File: src/rtl/dmem_stage_ctrl.sv
// Y86-64 memory-stage controller: decodes the M-stage memory op, checks the address and runs a req/ack RAM cycle.
// Optional: define DMEM_TIMEOUT_EN to abort a request that waits TIMEOUT cycles without ack.
module dmem_stage_ctrl #(
    parameter int MEM_BYTES = 65536
`ifdef DMEM_TIMEOUT_EN
    , parameter int TIMEOUT = 16
`endif
) (
    input  logic        clk,
    input  logic        rst_n,
    input  logic [3:0]  M_icode,
    input  logic [2:0]  M_stat,
    input  logic [63:0] M_valE,
    input  logic [63:0] M_valA,
    input  logic        W_stall,
    output logic [63:0] m_valM,
    output logic [2:0]  m_stat,
    output logic        m_stall,
    output logic        bus_req,
    output logic        bus_we,
    output logic [63:0] bus_addr,
    output logic [63:0] bus_wdata,
    input  logic        bus_ack,
    input  logic [63:0] bus_rdata,
    input  logic        bus_err
);

    localparam logic [2:0] STAT_AOK = 3'd1;
    localparam logic [2:0] STAT_ADR = 3'd3;

    typedef enum logic [1:0] {IDLE, REQ, DONE} state_t;

    state_t      state, stateNext;
    logic        isMem, isRead, memActive, addrOk;
    logic [63:0] opAddr;
    logic        startReq, badAddr, ackTake, timeoutHit;
    logic        readReg, errReg;
    logic [63:0] rdataReg;

`ifdef DMEM_TIMEOUT_EN
    logic [7:0]  waitCnt;
`endif

    // NOTE: every signal gets a default before the case so no path infers a latch.
    always_comb begin
        isMem  = 1'b0;
        isRead = 1'b0;
        opAddr = M_valE;
        case (M_icode)
            4'h5:             begin isMem = 1'b1; isRead = 1'b1; end
            4'h4, 4'hA, 4'h8: isMem = 1'b1;
            4'h9, 4'hB:       begin isMem = 1'b1; isRead = 1'b1; opAddr = M_valA; end
            default:          ;
        endcase
    end

    assign memActive = isMem && (M_stat == STAT_AOK);
    assign addrOk    = (opAddr[2:0] == 3'd0) && (opAddr < 64'(MEM_BYTES));

    always_ff @(posedge clk or negedge rst_n) begin
        if (!rst_n) state <= IDLE;
        else        state <= stateNext;
    end

    always_comb begin
        stateNext  = state;
        startReq   = 1'b0;
        badAddr    = 1'b0;
        ackTake    = 1'b0;
        timeoutHit = 1'b0;
        m_stall    = 1'b0;
        m_valM     = 64'd0;
        m_stat     = M_stat;
        case (state)
            IDLE: begin
                if (memActive) begin
                    m_stall = 1'b1;
                    if (addrOk) begin
                        stateNext = REQ;
                        startReq  = 1'b1;
                    end else begin
                        stateNext = DONE;
                        badAddr   = 1'b1;
                    end
                end
            end
            REQ: begin
                m_stall = 1'b1;
                if (bus_ack) begin
                    stateNext = DONE;
                    ackTake   = 1'b1;
                end
`ifdef DMEM_TIMEOUT_EN
                else if (waitCnt == 8'(TIMEOUT - 1)) begin
                    stateNext  = DONE;
                    timeoutHit = 1'b1;
                end
`endif
            end
            DONE: begin
                m_stat = errReg ? STAT_ADR : M_stat;
                m_valM = (readReg && !errReg) ? rdataReg : 64'd0;
                if (!W_stall) stateNext = IDLE;
            end
            default: stateNext = IDLE;
        endcase
        // Reset forces the pipeline-facing outputs low without waiting for a clock edge.
        if (!rst_n) begin
            m_stall = 1'b0;
            m_valM  = 64'd0;
            m_stat  = 3'd0;
        end
    end

    // NOTE: sequential state uses non-blocking assignments so every register samples pre-edge values.
    always_ff @(posedge clk or negedge rst_n) begin
        if (!rst_n) begin
            bus_req   <= 1'b0;
            bus_we    <= 1'b0;
            bus_addr  <= 64'd0;
            bus_wdata <= 64'd0;
            readReg   <= 1'b0;
            errReg    <= 1'b0;
            rdataReg  <= 64'd0;
        end else if (startReq) begin
            bus_req   <= 1'b1;
            bus_we    <= !isRead;
            bus_addr  <= opAddr;
            bus_wdata <= isRead ? 64'd0 : M_valA;
            readReg   <= isRead;
            errReg    <= 1'b0;
        end else if (badAddr) begin
            readReg   <= isRead;
            errReg    <= 1'b1;
        end else if (ackTake) begin
            bus_req   <= 1'b0;
            rdataReg  <= bus_rdata;
            errReg    <= bus_err;
        end else if (timeoutHit) begin
            bus_req   <= 1'b0;
            errReg    <= 1'b1;
        end
    end

`ifdef DMEM_TIMEOUT_EN
    always_ff @(posedge clk or negedge rst_n) begin
        if (!rst_n)                       waitCnt <= 8'd0;
        else if (startReq)                waitCnt <= 8'd0;
        else if (state == REQ && !bus_ack) waitCnt <= waitCnt + 8'd1;
    end
`endif

endmodule

File: config.mk
export PLATFORM = ihp-sg13g2
export DESIGN_NAME = dmem_stage_ctrl
export DESIGN_NICKNAME = d
export VERILOG_FILES = /design/src/rtl/dmem_stage_ctrl.sv
export SDC_FILE = /design/constraint.sdc
export NUM_CORES = 1
export LEC_CHECK = 0
export BUFFER_PORTS_ARGS = -buffer_cell sg13g2_buf_4
export CAP_MARGIN = 5
export CORE_ASPECT_RATIO = 1.4
export CORE_UTILIZATION = 29
export DETAILED_ROUTE_END_ITERATION = 8
export PLACE_DENSITY_LB_ADDON = 0.25
export SETUP_SLACK_MARGIN = 0.1
export SLEW_MARGIN = 15
export SYNTH_ARGS = -nofsm -noshare
export SYNTH_HDL_FRONTEND = slang
export SYNTH_SLANG_ARGS = --single-unit
File: constraint.sdc
create_clock -name clk -period 1.4 [get_ports clk]
set_input_delay 0.28 -clock clk [delete_from_list [all_inputs] [get_ports clk]]
set_output_delay 0.28 -clock clk [all_outputs]
set_load 0.03 [all_outputs]
==> summary.txt, run 1 <==
Outcome
  • Outcome: finished with violations
  • Violated checks: fanout limit, setup timing

STA
  • Tmin final: 1.65 ns
  • Hold Fails Final Rpt: 0
  • WHS: between 0.09 and 0.1 ns
  • Final Max Slew Viols: 0
  • Setup-failing EPs final: 200
  • Max-fanout violation count: 1
  • Final Worst Setup Slack: -0.252 ns
  • Layout Skew: 0.00486 ns
  • Worst slew pin tran: a little under 0.4 ns
  • Setup TNS Final: -32.31 ns
  • RSZ-0062 raised after global routing: true
  • Slew margin rel.: approximately 84%
  • Final period util: 118%
  • Fmax: 605 MHz

Power and ir drop
  • Comb power frac: between 5 and 6%
  • Seq pwr share: a little under three fifths
  • Switch Pwr: 2070 uW
  • Power Density: 530 mW/mm^2
  • P_int: about 12,000 uW
  • Clock power share: 37.3%
  • Tot Pwr: between 10,000 and 15,000 uW
  • Maximum VDD drop: approximately 0.012 V
  • Net Sw Frac: 15.0%
  • Leak Pwr: around 2 uW

Logic synthesis
  • Xor and xnor area share after synthesis: 0%
  • Register area share after synthesis: a little over three fifths
  • Mapped Area: between 0.015 and 0.02 sq mm
  • Top cell type's share of synthesized area: 62.5%
  • Largest family of logic cells by synthesized area: multiplexers
  • Cell variety after synth: 26
  • Predominant post-synthesis flop cell: dfrbpq_1
  • Synth area leaders: dfrbpq_1, mux2_1, and2_1
  • Post-synthesis register bit count: ~200
  • Compound-cell area share of the yosys netlist: less than 1%
  • Synth Instances: about 650
  • Post-synthesis mux area share: a little under a fifth
  • Syn nets: 850
  • Largest area contributor in the netlist: dfrbpq_1
  • Post-synthesis simple-gate area fraction: between 10 and 15%
  • Post-synthesis average cell area: around 24 sq um
  • Synth Warn #: 1

Die
  • Die ar.: between 0.07 and 0.08 sq mm
  • Rows: slightly above 70
  • I/O pins: roughly 400
  • Die Span Y: between 300 and 400 um
  • Tap Count: 0
  • Core ar.: 0.0530 sq mm
  • Starting density of the core: 29.2%
  • Die X-Extent: ~230 um

Cells and area
  • Fraction of layout cells with a size suffix above 1: a little under half
  • Area grow syn2layout: 68.2%
  • Filler cell count: slightly below 3,000
  • Cell area after layout: 0.0261 sq mm
  • # diodes: 0
  • Fin nets: ~1,500
  • Fin util: 49.2%

Drt
  • Final WL: 43,700 um
  • Top layer in use: Metal4
  • WL Metal2: 22,800 um
  • Routed vias: ~6,700
  • Drt first pass iters: 4
  • Routed wire length per instance: roughly 34 um
  • WL Metal4: approximately 80 um
  • Iter 0 DRT Violations: just over 200
  • Mean number of vias per cell: ~5.3
  • Remaining DRCs: 0
  • Metal3 Routed Length: around 21,000 um
  • DRT antenna net count: 0

Global routing
  • Gr ovfl total: 0
  • Initial antenna violation count: 0
  • All-Layer GR Usage: just over 8%
  • Vias in the first global route: between 7,000 and 8,000
  • Pin count of the biggest net entering global routing: 17
  • First-pass GRT wire length: approximately 63,000 um

CTS
  • Root Buffer: buf_8
  • CTS tree: built
  • Clock sink count: slightly below 200
  • CTS Hold Bufs: 0
  • CTS Buf Count: 49
  • H-tree depth: 5
  • Worst skew pair latency: ~0.37 ns
  • Clock slew at reported path FFs: around 0.030 ns
  • Bufs on Longest Clock Path: 3

Worst hold path
  • Hold Crit Class: input port to flip-flop

Placement
  • Port Buf Inserts: approximately 400
  • Final GP Congestion: 0.600
  • Post-DP HPWL: approximately 36,000 um
  • Placed cell areas: 0.0226 sq mm

Critical path
  • CP Class: flip-flop to output port
  • CP startpoint kind: flip-flop
  • Critical Path AT: 1.37 ns
  • Largest fanout on the critical path: 8
  • Required time worst endpoint: 1.12 ns
  • Crit end category: output port

Job
  • # Max-Cap Violations: 0
-- flip-flops by register name (all words and copies together) (netlist names) --
name	cells
bus_addr	64
bus_req	1
bus_wdata	64
bus_we	1
errReg	1
rdataReg	64
readReg	1
state	2
-- through the flow --
| step | instances | setup slack [ns] |
|---|---|---|
| 6_report | 1272 | -0.252 |
| 3_3_place_gp | 1183 | -0.496 |
| 5_1_grt | 1272 | -0.363 |
| 2_1_floorplan | 646 | 0.0106 |
| 3_5_place_dp | 1185 | -0.480 |
| 4_1_cts | 1264 | -0.285 |
-- cell type report --
cell class | count | area [sq um] | share of cell area, %
clock inverter | 6 | 32.7 | 0.125
timing repair buffer | 611 | 9480 | 36.3
clock buffer | 49 | 1500 | 5.77
sequential | 198 | 9700 | 37.2
inverter | 6 | 32.7 | 0.125
multi-input combinational | 402 | 5330 | 20.4
-- per-layer routing --
layer | vias up | global-route usage (%)
Metal1 | 3618 | -
Metal4 | 0 | 0
Metal3 | 26 | 13.7
Metal2 | 3037 | 19.4
Metal5 | - | 0
-- Yosys cell counts, drive strengths merged, types with 2 or more instances --
master,n
dfrbpq,198
mux2,159
and2,130
nor2b,53
buf,40
nor4,21
nor2,7
inv,6
a21oi,4
and4,4
nor3,4
nand2b,3
nand4,3
or4,3
a22oi,2
nand3,2
o21ai,2
or2,2
-- critical path, stage by stage, from the launching register on --
cell and delay [ns]:
dfrbpq_1 0.18, buf_2 0.07, nor2b_2 0.10, and4_2 0.19, buf_2 0.10, buf_8 0.08, buf_8 0.08, and2_1 0.11
buf_8 0.09
-- repair_timing --
action                                  in CTS  in global routing
endpoints found under the setup margin     199                217
setup buffers                               24                  8
pin swaps                                   23                  6
cloned                                       0                  0
resized for setup                          143                 39
endpoints found under the hold margin        0                  0
-- cell families (layout without fill, tap and decap cells) --
| family | after synthesis | after routing |
|---|---|---|
| DFF | 198 | 198 |
| buffers and inverters | 46 | 672 |
| and+or+nand+nor | 234 | 234 |
| muxes | 159 | 159 |
| AOI/OAI and AO/OA | 9 | 9 |
-- power by group through the flow --
stage / sequential [uW] / combinational, uW / clock [uW]
floorplan: 7950 / 201 / 0
global placement: 7950 / 749 / 0
detailed placement: 7960 / 754 / 0
CTS: 7880 / 783 / 5270
global route: 7890 / 843 / 5510
finish: 7890 / 780 / 5150
-- final timing paths --
check                           slack (ns)                        end  cells after the start                startpoint
worst max-delay path                 -0.25                 m_valM[20]                      8      state[1]$_DFFE_PN0P_
min in group asynchronous             0.24       state[1]$_DFFE_PN0P_                      2                     rst_n
worst min register to register        0.27   bus_addr[17]$_DFFE_PN0P_                      1  bus_addr[17]$_DFFE_PN0P_
max in group asynchronous             0.41   rdataReg[40]$_DFFE_PN0P_                      5                     rst_n
worst min-delay path                   0.1   rdataReg[20]$_DFFE_PN0P_                      2             bus_rdata[20]
worst max register to register       -0.16  bus_wdata[10]$_DFFE_PN0P_                     11      state[1]$_DFFE_PN0P_
-- layout by cell type (no fill, tap or decap), types with 8 or more instances in the layout --
master,n
buf_4,363
buf_1,114
nor4_1,15
mux2_1,159
nor2b_2,15
dfrbpq_1,197
inv_1,12
and2_2,8
buf_8,115
buf_2,25
and2_1,122
nor2b_1,38
buf_16,43
(Power assumes the default switching activity.)
==> run 2, diff against run 1 <==
--- a/config.mk
+++ b/config.mk
@@ -9,8 +9,9 @@
 export CAP_MARGIN = 5
 export CORE_ASPECT_RATIO = 1.4
 export CORE_UTILIZATION = 29
+export CTS_CLUSTER_DIAMETER = 120
 export DETAILED_ROUTE_END_ITERATION = 8
-export PLACE_DENSITY_LB_ADDON = 0.25
+export PLACE_DENSITY = 0.54
 export SETUP_SLACK_MARGIN = 0.1
 export SLEW_MARGIN = 15
 export SYNTH_ARGS = -nofsm -noshare
==> summary.txt, run 2 (synthesis results as in run 1) <==
Die
  • I/O pins: 402 (unchanged)
  • Die Span Y: 309 um (unchanged)
  • Die X-Extent: 230 um (unchanged)
  • Starting density of the core: 29.2% (unchanged)
  • Rows: 72 (unchanged)
  • Core ar.: 0.0530 sq mm (unchanged)
  • Tap Count: 0 (unchanged)
  • Die ar.: 0.0711 sq mm (unchanged)

Global routing
  • Initial antenna violation count: 0 (unchanged)
  • All-Layer GR Usage: 8.13% (was 8.14%)
  • Vias in the first global route: 7,625 (was 7,673)
  • Gr ovfl total: 0 (unchanged)
  • First-pass GRT wire length: 62,400 um (was 63,400 um)
  • Pin count of the biggest net entering global routing: 17 (unchanged)

CTS
  • Clock slew at reported path FFs: 0.03 ns (about the same)
  • Clock sink count: 198 (unchanged)
  • CTS tree: built (unchanged)
  • Bufs on Longest Clock Path: 3 (unchanged)
  • Worst skew pair latency: 0.38 ns (was 0.37 ns)
  • CTS Buf Count: 49 (unchanged)
  • CTS Hold Bufs: 0 (unchanged)
  • Root Buffer: buf_8 (unchanged)
  • H-tree depth: 5 (unchanged)

STA
  • Tmin final: 1.67 ns (was 1.65 ns)
  • Setup TNS Final: -20.25 ns (was -32.31 ns)
  • Worst slew pin tran: 0.292 ns (was 0.394 ns)
  • Setup-failing EPs final: 167 (was 200)
  • Layout Skew: 0.00688 ns (was 0.00486 ns)
  • RSZ-0062 raised after global routing: true (unchanged)
  • WHS: 0.0862 ns (was 0.0967 ns)
  • Hold Fails Final Rpt: 0 (unchanged)
  • Final period util: 119% (was 118%)
  • Max-fanout violation count: 1 (unchanged)
  • Final Worst Setup Slack: -0.270 ns (was -0.252 ns)
  • Fmax: 599 MHz (was 605 MHz)
  • Final Max Slew Viols: 0 (unchanged)
  • Slew margin rel.: 88.4% (was 84.3%)

Critical path
  • CP Class: flip-flop to output port (unchanged)
  • CP startpoint kind: flip-flop (unchanged)
  • Crit end category: output port (unchanged)
  • Crit path max-delay family: buffers and inverters (unchanged)
  • Required time worst endpoint: 1.12 ns (about the same)
  • Critical Path AT: 1.39 ns (was 1.37 ns)
  • Worst Path Buf+Inv: 5 (unchanged)
  • Setup slack, reg-to-reg: -0.06 ns (was -0.16 ns)
  • Largest fanout on the critical path: 7 (was 8)
  • Slowest CP cell: and4_2 (unchanged)
  • Critical Path Max Stage Delay: 0.19 ns (about the same)
  • Critical-path cell list: buf_2 -> nor2b_2 -> and4_2 -> buf_8 -> buf_1 -> buf_2 -> and2_1 -> buf_8 (was buf_2 -> nor2b_2 -> and4_2 -> buf_2 -> buf_8 -> buf_8 -> and2_1 -> buf_8)

Drt
  • DRT antenna net count: 0 (unchanged)
  • Routed wire length per instance: 34.6 um (was 34.4 um)
  • Drt first pass iters: 4 (unchanged)
  • Final WL: 43,600 um (was 43,700 um)
  • Iter 0 DRT Violations: 204 (was 202)
  • Mean number of vias per cell: 5.25 (about the same)
  • Remaining DRCs: 0 (unchanged)
  • Routed vias: 6,622 (was 6,681)

Cells and area
  • Filler cell count: 2,910 (was 2,929)
  • Fraction of layout cells with a size suffix above 1: 45.9% (was 45.8%)
  • # diodes: 0 (unchanged)
  • Top flop regs: bus_addr (64), bus_wdata (64), rdataReg (64) (unchanged)
  • Most common cell after layout, fill and taps aside: buf_4 (unchanged)
  • Most frequent cells in the layout: buf_4, dfrbpq_1, mux2_1, and2_1, buf_1 (was buf_4, dfrbpq_1, mux2_1, and2_1, buf_8)
  • Multi-input gate area: 0.00535 sq mm (was 0.00533 sq mm)
  • Area grow syn2layout: 67.9% (was 68.2%)
  • Fin nets: 1,461 (was 1,472)
  • Register area: 0.00970 sq mm (unchanged)

Placement
  • Final GP Congestion: 0.599 (was 0.600)
  • Post-DP HPWL: 36,600 um (was 36,400 um)
  • Port Buf Inserts: 401 (unchanged)

Power and ir drop
  • Power Density: 529 mW/mm^2 (was 530 mW/mm^2)
  • Maximum VDD drop: 0.0113 V (was 0.0116 V)
  • Leak Pwr: 1.99 uW (was 1.98 uW)

Outcome
  • Outcome: finished with violations (unchanged)
  • Violated checks: fanout limit, setup timing (unchanged)

Job
  • # Max-Cap Violations: 0 (unchanged)

Worst hold path
  • Hold Crit Class: input port to flip-flop (unchanged)
-- run 2: per-stage QoR --
stage / worst slack [ns] / area (sq um) / util (%) / total power, uW / instances
after CTS: -0.311 / 25500 / 48.1 / 13900 / 1252
after detailed placement: -0.708 / 22600 / 42.7 / 8700 / 1176
after floorplan: 0.0106 / 15600 / - / 8150 / 646
after global routing: -0.398 / 26000 / 49.1 / 14200 / 1261
after global placement: -0.531 / 22600 / 42.6 / 8690 / 1173
final: -0.270 / 26000 / 49.1 / 13800 / 1261
-- run 2: worst paths after layout --
check,start,endpoint,cells past startpoint
worst max-delay path,state[1]$_DFFE_PN0P_,m_valM[61],8
worst min-delay path,bus_rdata[50],rdataReg[50]$_DFFE_PN0P_,2
worst max register to register,state[1]$_DFFE_PN0P_,bus_wdata[39]$_DFFE_PN0P_,11
worst min register to register,bus_addr[60]$_DFFE_PN0P_,bus_addr[60]$_DFFE_PN0P_,1
max in group asynchronous,rst_n,bus_addr[31]$_DFFE_PN0P_,5
min in group asynchronous,rst_n,state[0]$_DFFE_PN0P_,2
-- run 2: repair_timing --
item | 4_1_cts | 5_1_grt
setup buffers | 21 | 9
endpoints found under the setup margin | 201 | 254
pin swaps | 13 | 7
gates resized for setup | 114 | 55
endpoints found under the hold margin | 0 | 0
gates cloned | 0 | 0
-- run 2: per-layer routing --
metal   up-vias  wire (um)  GRT usage, %
Metal5        -          0             0
Metal4        0        480             0
Metal3       45      19200          12.8
Metal2     2981      24000          20.6
Metal1     3596          -             -
-- run 2: final cells by class --
class                      count  share of cell area (%)
multi-input combinational    402                    20.6
inverter                       6                   0.139
sequential                   198                    37.3
timing repair buffer         600                    36.1
clock buffer                  49                    5.78
clock inverter                 6                   0.125
-- run 2: report_power, final --
part           internal (uW)  total (uW)  switching, uW
logic                    499         770            270
registers               7840        7890           43.7
clock network           3410        5110           1700
total                  11800       13800           2020
==> run 3, diff against run 2 <==
--- a/config.mk
+++ b/config.mk
@@ -11,7 +11,8 @@
 export CORE_UTILIZATION = 29
 export CTS_CLUSTER_DIAMETER = 120
 export DETAILED_ROUTE_END_ITERATION = 8
-export PLACE_DENSITY = 0.54
+export PLACE_DENSITY = 0.52
+export RECOVER_POWER = 100
 export SETUP_SLACK_MARGIN = 0.1
 export SLEW_MARGIN = 15
 export SYNTH_ARGS = -nofsm -noshare
==> constraint.sdc (replaced) <==
create_clock -name clk -period 2.1 [get_ports clk]
set_input_delay 0.42 -clock clk [delete_from_list [all_inputs] [get_ports clk]]
set_output_delay 0.42 -clock clk [all_outputs]
set_load 0.03 [all_outputs]
==> summary.txt, run 3 (synthesis results as in run 1) <==
Die
  • Rows: 72 (unchanged)
  • I/O pins: 402 (unchanged)
  • Starting density of the core: 29.2% (unchanged)
  • Core ar.: 0.0530 sq mm (unchanged)
  • Die ar.: 0.0711 sq mm (unchanged)
  • Die X-Extent: 230 um (unchanged)
  • Tap Count: 0 (unchanged)
  • Die Span Y: 309 um (unchanged)

Critical path
  • CP Class: flip-flop to output port (unchanged)
  • Slowest CP cell: and4_2 (unchanged)
  • Required time worst endpoint: 1.68 ns (was 1.12 ns)
  • Critical Path AT: 1.48 ns (was 1.39 ns)
  • CP startpoint: state[1]$_DFFE_PN0P_ (unchanged)
  • Critical Path Max Stage Delay: 0.28 ns (was 0.19 ns)
  • CP startpoint kind: flip-flop (unchanged)
  • Critical-path cell list: nor2b_1 -> and4_2 -> buf_8 -> buf_4 -> and2_1 -> buf_1 (was buf_2 -> nor2b_2 -> and4_2 -> buf_8 -> buf_1 -> buf_2 -> and2_1 -> buf_8)
  • Worst r2r src: state[0]$_DFFE_PN0P_ (was state[1]$_DFFE_PN0P_)
  • Crit end category: output port (unchanged)
  • Largest fanout on the critical path: 8 (was 7)

Cells and area
  • # diodes: 0 (unchanged)
  • Fin nets: 1,363 (was 1,461)
  • Area grow syn2layout: 41.4% (was 67.9%)
  • Top flop regs: bus_addr (64), bus_wdata (64), rdataReg (64) (unchanged)
  • Most common cell after layout, fill and taps aside: buf_1 (was buf_4)
  • Cell area after layout: 0.0219 sq mm (was 0.0260 sq mm)
  • Fraction of layout cells with a size suffix above 1: 26.6% (was 45.9%)
  • Most frequent cells in the layout: buf_1, buf_4, dfrbpq_1, mux2_1, and2_1 (was buf_4, dfrbpq_1, mux2_1, and2_1, buf_1)
  • Filler cell count: 3,263 (was 2,910)

STA
  • RSZ-0062 raised after global routing: false (was true)
  • Slew margin rel.: 88.9% (was 88.4%)
  • Setup TNS Final: 0 ns (was -20.25 ns)
  • Hold Fails Final Rpt: 0 (unchanged)
  • Tmin final: approximately 1.9 ns
  • Layout Skew: 0.00866 ns (was 0.00688 ns)
  • Fmax: between 500 and 600 MHz
  • Max-fanout violation count: 1 (unchanged)
  • Final period util: 90.5%
  • Final Max Slew Viols: 0 (unchanged)
  • Worst slew pin tran: 0.278 ns (was 0.292 ns)
  • Setup-failing EPs final: 0 (was 167)

CTS
  • Bufs on Longest Clock Path: 3 (unchanged)
  • CTS Buf Count: 49 (unchanged)
  • Clock slew at reported path FFs: 0.03 ns (about the same)
  • Worst skew pair latency: 0.38 ns (about the same)
  • Root Buffer: buf_8 (unchanged)
  • Clock sink count: 198 (unchanged)
  • CTS tree: built (unchanged)
  • CTS Hold Bufs: 0 (unchanged)
  • H-tree depth: 5 (unchanged)

Placement
  • Post-DP HPWL: 35,500 um (was 36,600 um)
  • Final GP Congestion: 0.611 (was 0.599)
  • Placed cell areas: 0.0216 sq mm (was 0.0226 sq mm)
  • Port Buf Inserts: 401 (unchanged)

Drt
  • Final WL: 42,400 um (was 43,600 um)
  • WL Metal2: 21,900 um (was 24,000 um)
  • WL Metal4: 794 um (was 480 um)
  • Metal3 Routed Length: 19,600 um (was 19,200 um)
  • Remaining DRCs: 0 (unchanged)
  • Mean number of vias per cell: 5.45 (was 5.25)
  • Routed wire length per instance: 36.4 um (was 34.6 um)
  • Routed vias: 6,343 (was 6,622)
  • Drt first pass iters: 4 (unchanged)
  • Iter 0 DRT Violations: 231 (was 204)
  • DRT antenna net count: 0 (unchanged)

Global routing
  • Initial antenna violation count: 0 (unchanged)
  • All-Layer GR Usage: 7.83% (was 8.13%)
  • Gr ovfl total: 0 (unchanged)
  • Pin count of the biggest net entering global routing: 17 (unchanged)
  • Vias in the first global route: 7,323 (was 7,625)
  • First-pass GRT wire length: 60,500 um (was 62,400 um)

Worst hold path
  • Hold Crit Class: input port to flip-flop (unchanged)
  • HP Start: bus_rdata[4] (was bus_rdata[50])

Power and ir drop
  • Maximum VDD drop: 0.00835 V (was 0.0113 V)
  • Leak Pwr: 2.10 uW (was 1.99 uW)
  • Power Density: 417 mW/mm^2 (was 529 mW/mm^2)

Outcome
  • Outcome: finished with violations (unchanged)
  • Violated checks: fanout limit (was fanout limit, setup timing)

Job
  • # Max-Cap Violations: 0 (unchanged)
## run 3: cell count changes in the layout (fill, tap and decap cells not counted), sizes merged
cell / previous run / this run
dlygate4sd2: 0 / 1
buf: 649 / 550
## run 3: cell type report
type	count	area [sq um]	share of cell area (%)
clock inverters	6	32.7	0.149
inverters	6	32.7	0.149
repair buffers	502	5470	25.0
flip-flops and latches	198	9700	44.2
clock buffers	49	1500	6.86
multi-input cells	402	5190	23.7
## run 3: final timing paths
path,end,slack (ns),cells past startpoint
max,m_valM[52],0.20,6
min in group asynchronous,bus_addr[46]$_DFFE_PN0P_,0.39,1
max in group asynchronous,rdataReg[42]$_DFFE_PN0P_,0.60,6
min,rdataReg[4]$_DFFE_PN0P_,0.23,2
max reg2reg,bus_addr[10]$_DFFE_PN0P_,0.63,8
min reg2reg,bus_addr[29]$_DFFE_PN0P_,0.27,1
## run 3: worst max-delay path: cells and delay by family (launching register included)
kind | cells | cell delay, ns
buf+inv | 3 | 0.39
simple gates | 3 | 0.51
flops | 1 | 0.20
## run 3: what timing repair did
action	in CTS	in global routing
setup buffers	2	2
resized for setup	5	3
pin swaps	1	1
setup endpoints to repair	47	52
endpoints found under the hold margin	0	0
## run 3: power breakdown
group	total (uW)	switching, uW	internal [uW]
clock network	3430	1160	2270
logic	451	165	286
registers	5260	28.5	5230
total	9140	1350	7780
## run 3: through the flow
step | total power [uW] | setup WS, ns | hold WS, ns | utilization [%] | cells
after global placement | 5760 | -0.0510 | 0.269 | 40.7 | 1104
after detailed placement | 5760 | -0.0889 | 0.270 | 40.7 | 1104
after CTS | 9220 | 0.106 | 0.166 | 43.7 | 1161
after floorplan | 5430 | 0.522 | 0.298 | - | 646
final | 9140 | 0.200 | 0.232 | 41.4 | 1163
after global routing | 9420 | 0.0514 | 0.173 | 41.4 | 1163
## run 3: per-layer routing
layer | track usage, % | share of wire [%]
Metal2 | 19.0 | 52
Metal4 | 0 | 1.9
Metal3 | 13.0 | 46
Metal5 | 0 | 0.045
